### src/rtl/crc_engine_v2.sv
// CRC accelerator peripheral: runtime poly/init/xorout, BPC message bits per clock,
// small input FIFO whose head (or a fresh push) loads the shifter on the edge it drains.
module crc_engine_v2 #(
  parameter int CRC_W      = 32,
  parameter int BPC        = 1,
  parameter int FIFO_DEPTH = 4
) (
  input  logic        clk,
  input  logic        rst_n,
  input  logic [5:0]  address,
  input  logic [31:0] data_in,
  input  logic [1:0]  data_write_n,
  input  logic [1:0]  data_read_n,
  output logic [31:0] data_out,
  output logic        data_ready,
  output logic        user_interrupt
);
  localparam int PTR_W = (FIFO_DEPTH > 1) ? $clog2(FIFO_DEPTH) : 1;
  localparam int LVL_W = PTR_W + 1;
  localparam logic [31:0] CRC_MASK = ~(32'hFFFF_FFFF >> CRC_W);
  localparam logic [5:0] STEP = 6'(BPC);
  localparam logic [LVL_W-1:0] LVL_FULL = LVL_W'(FIFO_DEPTH);

  logic [31:0] crc_reg, crc_next, poly_reg, poly_next, xorout_reg, xorout_next;
  logic [31:0] sh_reg, sh_next, crc_step, sh_step;
  logic [5:0]  cnt_reg, cnt_next;
  logic        irq_en_reg, irq_en_next, ovf_reg, ovf_next, done_reg, done_next;
  logic [PTR_W-1:0] wr_ptr_reg, wr_ptr_next, rd_ptr_reg, rd_ptr_next;
  logic [LVL_W-1:0] level_reg, level_next;
  logic [31:0] fifo_data [FIFO_DEPTH];
  logic [5:0]  fifo_bits [FIFO_DEPTH];

  logic [3:0]  idx;
  logic        wr, rd, push, flush, busy, finishing, empty, full, idle, idle_next;
  logic        pop, direct, fifo_wr, drop, done_clr;
  logic [31:0] lane_mask, push_top, data_msb, data_rev, push_sh, wdata_crc;
  logic [31:0] final_val, final_rev, stat;
  logic [5:0]  push_bits;
  logic        unused_addr;

  assign idx         = address[5:2];
  assign unused_addr = ^address[1:0];
  assign wr          = data_write_n != 2'b11;
  assign rd          = data_read_n != 2'b11;
  assign push        = wr && (idx == 4'd2 || idx == 4'd3);
  assign flush       = wr && idx == 4'd0;

  always_comb begin
    lane_mask = 32'hFFFF_FFFF;
    push_top  = 32'hFFFF_FFFF;
    push_bits = 6'd32;
    case (data_write_n)
      2'b00: begin lane_mask = 32'h0000_00FF; push_top = 32'hFF00_0000; push_bits = 6'd8; end
      2'b01: begin lane_mask = 32'h0000_FFFF; push_top = 32'hFFFF_0000; push_bits = 6'd16; end
      default: ;
    endcase
  end

  // DATA streams byte 0 first, each byte MSB-first; REFL streams bit 0 first.
  assign data_msb = {data_in[7:0], data_in[15:8], data_in[23:16], data_in[31:24]};
  generate
    for (genvar gi = 0; gi < 32; gi++) begin : g_rev
      assign data_rev[gi]  = data_in[31-gi];
      assign final_rev[gi] = final_val[31-gi];
    end
  endgenerate
  assign push_sh   = ((idx == 4'd3) ? data_rev : data_msb) & push_top;
  assign wdata_crc = ((crc_reg & ~lane_mask) | (data_in & lane_mask)) & CRC_MASK;

  always_comb begin
    logic fb;
    fb       = 1'b0;
    crc_step = crc_reg;
    sh_step  = sh_reg;
    for (int i = 0; i < BPC; i++) begin
      fb       = crc_step[31] ^ sh_step[31];
      crc_step = {crc_step[30:0], 1'b0} ^ (fb ? poly_reg : 32'h0);
      sh_step  = {sh_step[30:0], 1'b0};
    end
  end

  assign busy      = cnt_reg != 6'd0;
  assign finishing = cnt_reg <= STEP;
  assign empty     = level_reg == '0;
  assign full      = level_reg == LVL_FULL;
  assign idle      = !busy && empty;
  assign pop       = finishing && !empty;
  // A push arriving as the shifter drains with nothing queued goes straight in.
  assign direct    = push && finishing && empty;
  assign fifo_wr   = push && !direct && (!full || pop);
  assign drop      = push && full && !pop;

  always_comb begin
    crc_next    = busy ? crc_step : crc_reg;
    poly_next   = poly_reg;
    xorout_next = xorout_reg;
    irq_en_next = irq_en_reg;
    sh_next     = sh_reg;
    cnt_next    = cnt_reg;
    wr_ptr_next = wr_ptr_reg;
    rd_ptr_next = rd_ptr_reg;
    level_next  = level_reg;
    if (busy) begin
      sh_next  = sh_step;
      cnt_next = cnt_reg - STEP;
    end
    if (flush) begin
      crc_next    = wdata_crc;
      cnt_next    = 6'd0;
      wr_ptr_next = '0;
      rd_ptr_next = '0;
      level_next  = '0;
    end else begin
      if (pop) begin
        sh_next     = fifo_data[rd_ptr_reg];
        cnt_next    = fifo_bits[rd_ptr_reg];
        rd_ptr_next = rd_ptr_reg + PTR_W'(1);
      end else if (direct) begin
        sh_next  = push_sh;
        cnt_next = push_bits;
      end
      if (fifo_wr) wr_ptr_next = wr_ptr_reg + PTR_W'(1);
      if (fifo_wr && !pop) level_next = level_reg + LVL_W'(1);
      else if (!fifo_wr && pop) level_next = level_reg - LVL_W'(1);
    end
    if (wr && idx == 4'd1) poly_next = ((poly_reg & ~lane_mask) | (data_in & lane_mask)) & CRC_MASK;
    if (wr && idx == 4'd5) xorout_next = ((xorout_reg & ~lane_mask) | (data_in & lane_mask)) & CRC_MASK;
    if (wr && idx == 4'd8) irq_en_next = data_in[0];
  end

  // An abort via CRC load is not a completion, so it never raises done.
  assign idle_next = (cnt_next == 6'd0) && (level_next == '0);
  assign done_clr  = (wr && idx == 4'd4 && data_in[3]) || flush || (rd && (idx == 4'd6 || idx == 4'd7));
  assign done_next = (!idle && idle_next && !flush) || (done_reg && !done_clr);
  assign ovf_next  = drop || (ovf_reg && !(wr && idx == 4'd4 && data_in[2]));

  always_ff @(posedge clk) begin
    if (fifo_wr) begin
      fifo_data[wr_ptr_reg] <= push_sh;
      fifo_bits[wr_ptr_reg] <= push_bits;
    end
  end

  always_ff @(posedge clk or negedge rst_n) begin
    if (!rst_n) begin
      crc_reg    <= '0;
      poly_reg   <= '0;
      xorout_reg <= '0;
      irq_en_reg <= 1'b0;
      sh_reg     <= '0;
      cnt_reg    <= '0;
      wr_ptr_reg <= '0;
      rd_ptr_reg <= '0;
      level_reg  <= '0;
      ovf_reg    <= 1'b0;
      done_reg   <= 1'b0;
    end else begin
      crc_reg    <= crc_next;
      poly_reg   <= poly_next;
      xorout_reg <= xorout_next;
      irq_en_reg <= irq_en_next;
      sh_reg     <= sh_next;
      cnt_reg    <= cnt_next;
      wr_ptr_reg <= wr_ptr_next;
      rd_ptr_reg <= rd_ptr_next;
      level_reg  <= level_next;
      ovf_reg    <= ovf_next;
      done_reg   <= done_next;
    end
  end

  assign final_val = crc_reg ^ xorout_reg;
  assign stat      = {24'h0, 4'(level_reg), done_reg, ovf_reg, full, idle};

  always_comb begin
    data_out = 32'h0;
    case (idx)
      4'd0, 4'd2, 4'd3: data_out = crc_reg;
      4'd1: data_out = poly_reg;
      4'd4: data_out = stat;
      4'd5: data_out = xorout_reg;
      4'd6: data_out = final_val;
      4'd7: data_out = final_rev;
      4'd8: data_out = {31'h0, irq_en_reg};
      default: data_out = 32'h0;
    endcase
  end

  assign data_ready     = 1'b1;
  assign user_interrupt = irq_en_reg & done_reg;
endmodule
### config.mk
export PLATFORM = asap7
export DESIGN_NAME = crc_engine_v2
export DESIGN_NICKNAME = d
export VERILOG_FILES = /design/src/rtl/crc_engine_v2.sv
export SDC_FILE = /design/constraint.sdc
export NUM_CORES = 1
export LEC_CHECK = 0
export BUFFER_PORTS_ARGS = -buffer_cell BUFx4_ASAP7_75t_R
export CORE_MARGIN = 1
export CORE_UTILIZATION = 64
export CORNER = TC
export DETAILED_ROUTE_END_ITERATION = 12
export HOLD_SLACK_MARGIN = 3.0
export PLACE_DENSITY = 0.92
export REMOVE_ABC_BUFFERS = 1
export SETUP_SLACK_MARGIN = 30.0
export SLEW_MARGIN = 10
export SYNTH_ARGS = -nofsm -noshare
export SYNTH_HDL_FRONTEND = slang
export SYNTH_SLANG_ARGS = --single-unit
### constraint.sdc
# times in ps, capacitances in fF
create_clock -name clk -period 910 [get_ports clk]
set_input_delay 136.5 -clock clk [delete_from_list [all_inputs] [get_ports clk]]
set_output_delay 136.5 -clock clk [all_outputs]
set_load 2 [all_outputs]
# Word-level counts from Yosys, hierarchy flattened
# Memories as Yosys holds them, arrays and structs flattened.
# Index checks and enable logic that the tools add are counted.
[word_totals] reg_bits=144 ram_bits=152 inputBits=44 output_inout_bits=34 word_cells=120 n_memories=2
[mem_list] name="fifo_data" words=4 word_bits=32 read_ports=1 rd_clocked_by_memory_dff=0 wr=1 line_no="30" source="logic [31:0] fifo_data [FIFO_DEPTH];"
[mem_list] name="fifo_bits" words=4 word_bits=6 read_ports=1 rd_clocked_by_memory_dff=0 wr=1 line_no="31" source="logic [5:0] fifo_bits [FIFO_DEPTH];"
[classes] addsub=5 magnitude_cmp=1 n_eq_ne=12 mux=25 n_bitwise=13 n_reduce_logical=51
[op_table] operator="two-way mux 32 bit" n=8
[op_table] operator="one-hot mux 32 bit (7 select lines)" n=1
[op_table] operator="AND 32 bit" n=5
[op_table] operator="OR 32 bit" n=3
[op_table] operator="one-hot mux 32 bit (2 select lines)" n=1
[op_table] operator="bitwise XOR 32 bit" n=2
[op_table] operator="one-hot mux 24 bit (2 select lines)" n=1
[op_table] operator="inverter 32 bit" n=1
[op_table] operator="logical AND 1 bit" n=24
[op_table] operator="two-way mux 6 bit" n=4
[op_table] operator="== test 4 x 3 -> 1 bit (second input constant)" n=4
[op_table] operator="one-hot mux 6 bit (2 select lines)" n=1
[op_table] operator="zero test 1 bit" n=10
[op_table] operator="two-way mux 3 bit" n=3
[op_table] operator="== test 4 x 2 -> 1 bit (second input constant)" n=2
[op_table] operator="two-way mux 2 bit" n=4
[op_table] operator="logical OR 1 bit" n=7
[op_table] operator="<= comparator 6 x 1 -> 1 bit (second input constant)" n=1
[op_table] operator="zero test 3 bit" n=2
[op_table] operator="zero test 6 bit" n=1
[op_table] operator="nonzero test 2 bit" n=3
[op_table] operator="nonzero test 6 bit" n=1
[op_table] operator="subtractor 6 x 1 -> 6 bit (second input constant)" n=1
[op_table] operator="adder 2 x 1 -> 2 bit (second input constant)" n=2
[op_table] operator="13 further kinds" n=15

# Depth between registers and ports, before layout
# Gate-level depths: netlist of run 1.
[logic_depth] depth_word=18 depth_mapped=10 ltp_nobuf=6

# Least setup slack after synthesis of run 1
# No wires, ideal clock.
[synth_path] path_type="in2out" startpoint="in address[2]" endpoint="out data_out[16]" arrival_ps=338.2 required_time_ps=773.5 setup_slack_ps=435.3 path_stages=7 n_path_buf=3 path_cell_list="BUFx3 INVx2 OR4x1 BUFx2 BUFx2 OA222x2 OAI21x1"
[synth_between] elab_chain_len=3 word_cells_on_any_way=11 cone_classes="eq/ne: 8; mux: 1; reduce/logical: 2"
[synth_lines] item="from (decl)" line_no="10" source="input logic [5:0] address,"
[synth_lines] item="== test 4 x 2 -> 1 bit or zero test 4 bit (tied branches)" line_no="177" source="case (idx)"
[synth_lines] item="OR reduction 3 bit" line_no="177"
[synth_lines] item="one-hot mux 32 bit (7 select lines) (*)" line_no="177"
[synth_lines] item="to (decl)" line_no="14" source="output logic [31:0] data_out,"
# Every way passes the cells marked *; elsewhere a longest branch is shown, timed or not.

# Worst setup path in the final report of run 1
[layout_path] startpoint="in address[2]" endpoint="out data_out[22]"
# The elaborated chain is that of the path after synthesis.

==> results.py, run 1 <==
metrics = {
    "setup_path": {
        "r2r-end": "fifo_data[3][13]",
        "cp.arrival_ps": 541,
        "r2r_cells": 7,
        "r2r_slack_ps": 401,
        "start_kind": "input pin",
        "critical_path_fanouts_max": 51,
        "worst_setup_path_type": "input pin to output port",
        "timing.critical_path.required_ps": 774,
        "crit-reg2reg-launch": "cnt_reg[3]",
        "critical_path.endpoint_type": "output port",
    },
    "global_route": {
        "pin_count_of_the_biggest_net_entering_global_routing": 108,
        "overflow": 0,
        "grt_pass1_wl_mm": 7.94,
        "via_count_of_the_first_global_routing_pass": 15800,
        "grt_use_total": 0.132,
    },
    "clocking": {
        "postCtsSetupBuffers": 0,
        "cts.hold.buffers_added": 0,
        "cts_resized": 0,
        "clk_latency_ps": 94,
        "cts_made_buffers": 35,
        "cts.htree.levels": 2,
        "clk_pin_slew_worst_paths_ps": 15,
        "cts_tree": "built",
        "root_buffer": "BUFx4",
        "clockBufferDepth": 3,
        "clkSinkCount": 284,
    },
    "detailed_routing": {
        "initialDrtViolationCount": 451,
        "firstDrtPassIters": 4,
        "post_detailed_routing_wire_length_mm": 5.05,
        "vias": 17300,
        "detail_route.wl_per_cell_um": 2.45,
        "vias_per_cell": 8.39,
        "post-route-drc-count": 0,
        "antenna_violating_nets_post_route": 0,
    },
    "synthesis": {
        "yosys.cell_types.count": 41,
        "async_flop_share": 0.507,
        "yosysSeqAreaShare": 0.403,
        "post_synth_inst_count": 1771,
        "postSynthRegisterBits": 284,
        "post_synth.cell_area_avg_um2": 0.134,
        "synth_warnings": 1,
        "yosys_most_used_dff": "DFFASRHQNx1",
        "synth_area_um2": 237,
    },
    "finish": {
        "multi_input_gate_area_in_the_final_layout_um2": 124,
        "diodes": 0,
        "layout.nets": 1944,
        "final_common_cell": "AO21x1",
        "areaGrowthSynthToFinish_pct": 7.12,
        "largest_reg_flops": 128,
        "layout.area.seq_um2": 95.4,
        "filler_cell_count": 1613,
        "instances_no_fill": 2066,
        "layout-drive-gt1-share": 0.300,
        "largest_register": "fifo_data",
        "leading_cell_types_in_the_layout_fill_and_taps_excluded": "AO21x1 (179), NAND2x1 (173), TIEHIx1 (145)",
    },
    "placed_design": {
        "port_buf_inserts": 74,
        "dpl.cell_count": 2002,
        "post-dp-hpwl_mm": 3.18,
        "gp_routability_congestion": 0.585,
    },
    "sta": {
        "fin_worst_skew_ps": 6.71,
        "number_of_failing_setup_endpoints_in_the_final_timing_report": 0,
        "worstMarginPinSlew_ps": 256,
        "timing.setup.tns_ps": 0,
        "fin_crit_sh": 0.745,
        "timing.final.crit_period_ps": 678,
        "timing_hold_violations_final": 0,
        "achievable-frequency_ghz": 1.48,
        "finalMaxSlewViolations": 0,
        "grt_setup_unrepaired": "no",
        "slew_headroom": 0.201,
    },
    "floorplanning": {
        "row_count": 70,
        "core-area_um2": 362,
        "die-width_um": 21.2,
        "dieHeight_um": 21.2,
        "number_of_primary_i_o_pins": 78,
        "die_area_um2": 451,
        "start_util": 0.653,
    },
    "pwr": {
        "p_leak_nw": 197,
        "ir_worst_vdd_mv": 2.69,
        "p_per_area_nw_per_um2": 7850,
    },
    "flow_run": {
        "max_cap_violations": 0,
    },
    "status": {
        "status": "completed",
    },
    "hold_path": {
        "min_path_type": "input pin to async pin",
    },
}
## logic make-up (layout without fill, tap and decap cells)
kind of cell / count (synthesis) / in the layout / share of synthesized area
xor gates and xnor gates: 37 / 37 / 0.0251
DFF: 284 / 284 / 0.403
and+or+nand+nor: 563 / 563 / 0.213
buffers and inverters: 271 / 282 / 0.0732
other: 1 / 145 / 0.000185
AOI/OAI and AO/OA: 615 / 615 / 0.285
## cell usage after synthesis (3+ instances only)
| library cell | instances | share of area |
|---|---|---|
| AO21x1 | 179 | 0.066 |
| NAND2x1 | 173 | 0.064 |
| DFFASRHQNx1 | 144 | 0.23 |
| DFFHQNx1 | 140 | 0.17 |
| OA21x2 | 139 | 0.060 |
| INVx1 | 128 | 0.024 |
| NOR2x1 | 113 | 0.042 |
| BUFx2 | 112 | 0.035 |
| AND2x2 | 95 | 0.035 |
| OAI21x1 | 91 | 0.045 |
| OR3x1 | 82 | 0.030 |
| OA211x2 | 77 | 0.038 |
| AND3x1 | 56 | 0.021 |
| AOI22x1 | 31 | 0.019 |
| OA222x2 | 31 | 0.023 |
| AO32x1 | 26 | 0.013 |
| AO21x2 | 21 | 0.0091 |
| BUFx3 | 21 | 0.0078 |
| XNOR2x2 | 20 | 0.014 |
| XOR2x2 | 16 | 0.011 |
| OR2x2 | 15 | 0.0055 |
| AO221x1 | 14 | 0.0086 |
| OR4x1 | 9 | 0.0039 |
| BUFx6f | 6 | 0.0037 |
| AND4x1 | 4 | 0.0017 |
| OR5x1 | 4 | 0.0020 |
| AND2x4 | 3 | 0.0018 |
| BUFx12f | 3 | 0.0033 |
## stage by stage
stage	hold WS [ps]	area (um^2)	utilization	power [mW]	setup WS (ps)
final	63.1	254	0.700	1.99	232
after global routing	61.5	254	0.700	2.04	229
after CTS	62.2	253	0.698	1.98	253
after detailed placement	61.7	244	0.674	1.68	254
after global placement	62.1	244	0.674	1.65	255
after floorplan	57.9	231	-	1.56	201
## critical path, cell delays in order
cell and delay, ps:
BUFx4 53, INVx2 48, OR4x1 126, OA222x2 76
INVx1 10, AO221x1 33, BUFx4 29
## where the power goes
| part | switching, mW | total [mW] | internal, mW |
|---|---|---|---|
| sequential | 0.152 | 0.784 | 0.632 |
| clock | 0.132 | 0.307 | 0.175 |
| combinational | 0.413 | 0.899 | 0.485 |
| total | 0.698 | 1.99 | 1.29 |
## routing by layer
metal	global-route usage	vias up	routed length, um
M7	0	-	0
M6	0	0	0
M5	0.0221	0	115
M4	0.0225	136	721
M3	0.293	1486	2680
M2	0.302	9446	1530
M1	-	6265	-
## cell type report
cell class / count / area share
Timing Repair Buffer: 90 / 0.0369
Tap cell: 140 / 0.0161
Inverter: 129 / 0.0223
Sequential cell: 284 / 0.376
Clock buffer: 63 / 0.0346
Tie cell: 145 / 0.0250
Multi-Input combinational cell: 1215 / 0.489
## worst max-delay path by stage
stage                             start      endpoint  slack, ps  depth (start not counted)
after global routing         address[2]   data_out[9]        229                          7
after CTS                    address[2]   data_out[9]        253                          7
after floorplan           rd_ptr_reg[0]      done_reg        201                          6
after detailed placement     address[2]   data_out[9]        254                          7
final                        address[2]  data_out[22]        232                          7
after global placement       address[2]   data_out[9]        255                          7
Note: power is estimated with default switching activity, not from simulation.
==> run 2: changes to the inputs <==
CORE_UTILIZATION = 62   (was 64)
PLACE_DENSITY = 0.9   (was 0.92)
clock period = 692 ps   (was 910 ps; I/O delays follow)
==> results.py, run 2 (same netlist as run 1, synthesis figures left out) <==
metrics = {
    "status": {
        "status": "completed",
    },
    "finish": {
        "layout-drive-gt1-share": 0.299,
        "diodes": 0,
        "postLayoutCellArea_um2": 254,
        "areaGrowthSynthToFinish_pct": 7.43,
        "final_common_cell": "AO21x1",
        "layout.core_utilization": 0.671,
        "layout.nets": 1944,
        "largest_reg_flops": 128,
        "largest_register": "fifo_data",
        "leading_cell_types_in_the_layout_fill_and_taps_excluded": "AO21x1 (179), NAND2x1 (173), TIEHIx1 (145)",
    },
    "setup_path": {
        "cp.arrival_ps": 458,
        "r2r_cells": 7,
        "start_kind": "input pin",
        "worst_setup_path_type": "input pin to output port",
        "r2r-end": "fifo_data[1][13]",
        "r2r_slack_ps": 206,
        "critical_path_fanouts_max": 50,
        "endpoint": "data_out[3]",
        "timing.critical_path.required_ps": 588,
        "critical_path.endpoint_type": "output port",
        "crit_path_start": "address[2]",
        "crit-reg2reg-launch": "cnt_reg[3]",
    },
    "sta": {
        "finalMaxSlewViolations": 0,
        "fin_crit_sh": 0.812,
        "number_of_failing_setup_endpoints_in_the_final_timing_report": 0,
        "achievable-frequency_ghz": 1.78,
        "fin_worst_skew_ps": 7.84,
        "timing_hold_violations_final": 0,
        "postLayoutSetupSlackWorst_ps": 130,
        "worstMarginPinSlew_ps": 250,
        "timing.final.crit_period_ps": 562,
        "grt_setup_unrepaired": "no",
        "slew_headroom": 0.219,
    },
    "detailed_routing": {
        "detail_route.wl_per_cell_um": 2.44,
        "firstDrtPassIters": 4,
        "antenna_violating_nets_post_route": 0,
        "m3WireLength_mm": 2.56,
        "post_detailed_routing_wire_length_mm": 5.04,
        "vias": 17300,
        "vias_per_cell": 8.37,
        "post-route-drc-count": 0,
        "wl_m4_um": 787,
        "initialDrtViolationCount": 490,
        "detail_route.wirelength.m2_mm": 1.56,
    },
    "clocking": {
        "cts_resized": 0,
        "clockBufferDepth": 3,
        "cts_tree": "built",
        "clk_pin_slew_worst_paths_ps": 16,
        "root_buffer": "BUFx4",
        "cts.hold.buffers_added": 0,
        "clkSinkCount": 284,
        "postCtsSetupBuffers": 0,
        "cts.htree.levels": 2,
        "clk_latency_ps": 97,
        "cts_made_buffers": 34,
    },
    "global_route": {
        "via_count_of_the_first_global_routing_pass": 15600,
        "grt_pass1_wl_mm": 7.96,
        "overflow": 0,
        "grt_use_total": 0.131,
        "pin_count_of_the_biggest_net_entering_global_routing": 96,
    },
    "floorplanning": {
        "dieHeight_um": 21.5,
        "core-area_um2": 379,
        "row_count": 72,
        "die-width_um": 21.5,
        "start_util": 0.624,
        "die_area_um2": 464,
        "number_of_primary_i_o_pins": 78,
    },
    "hold_path": {
        "min_path_type": "input pin to async pin",
    },
    "placed_design": {
        "dp_worst_setup_slack_ps": 141,
        "gp_routability_congestion": 0.578,
        "port_buf_inserts": 74,
        "post-dp-hpwl_mm": 3.22,
        "detailed_place.area_um2": 245,
    },
    "flow_run": {
        "max_cap_violations": 0,
    },
    "pwr": {
        "p_per_area_nw_per_um2": 10400,
        "ir_worst_vdd_mv": 3.06,
        "p_leak_nw": 199,
    },
}
## run 2: cell types whose count changed in the layout (fill, tap and decap cells not counted)
cell	change
BUFx10	+6
BUFx2	-8
BUFx24	-1
BUFx4	-3
BUFx6f	+2
BUFx8	+2
INVx3	+1
## run 2: power breakdown
part           total, mW  switching [mW]  internal (mW)  leakage, nW
sequential          1.03           0.198          0.831         57.8
combinational       1.18           0.540          0.637          128
clock              0.435           0.178          0.257         12.8
total               2.64           0.916           1.73          199
## run 2: worst max-delay path, cell delays in order
cell     delay [ps]
BUFx4            21
BUFx3            64
AO21x1          111
OA222x2          63
OAI21x1          13
AO21x1           26
BUFx4            28
## run 2: cell type report
cell class	count	area, um^2
tap	144	4.20
tie	145	6.34
multi-input combinational	1215	124
inverter	129	5.66
fill	1687	125
clock inverter	1	0.0729
sequential	284	95.4
clock buffer	60	9.45
timing repair buffer	91	9.21
## run 2: how the worst min path moves through the flow
stage | start | to | slack, ps
6_report | rst_n | xorout_reg[17] | 37
5_1_grt | data_in[23] | poly_reg[23] | 33
4_1_cts | data_in[23] | poly_reg[23] | 36
3_5_place_dp | ovf_reg | ovf_reg | 62
3_3_place_gp | ovf_reg | ovf_reg | 62
2_1_floorplan | ovf_reg | ovf_reg | 58
## run 2: through the flow
stage	hold slack, ps	power, mW	instances	TNS, ps
finish	37.4	2.64	2069	0
global route	33.3	2.72	2069	0
CTS	36.4	2.63	2069	0
detailed placement	61.9	2.20	2008	0
global placement	62.3	2.17	2008	0
floorplan	57.9	2.06	1773	-18.9
## run 2: per-layer routing
metal,vias to the layer above,share of wire,track usage
M7,-,0,0
M6,0,0,0
M5,0,0.028,0.0273
M4,130,0.16,0.0270
M3,1550,0.51,0.278
M2,9374,0.31,0.308
M1,6264,-,-
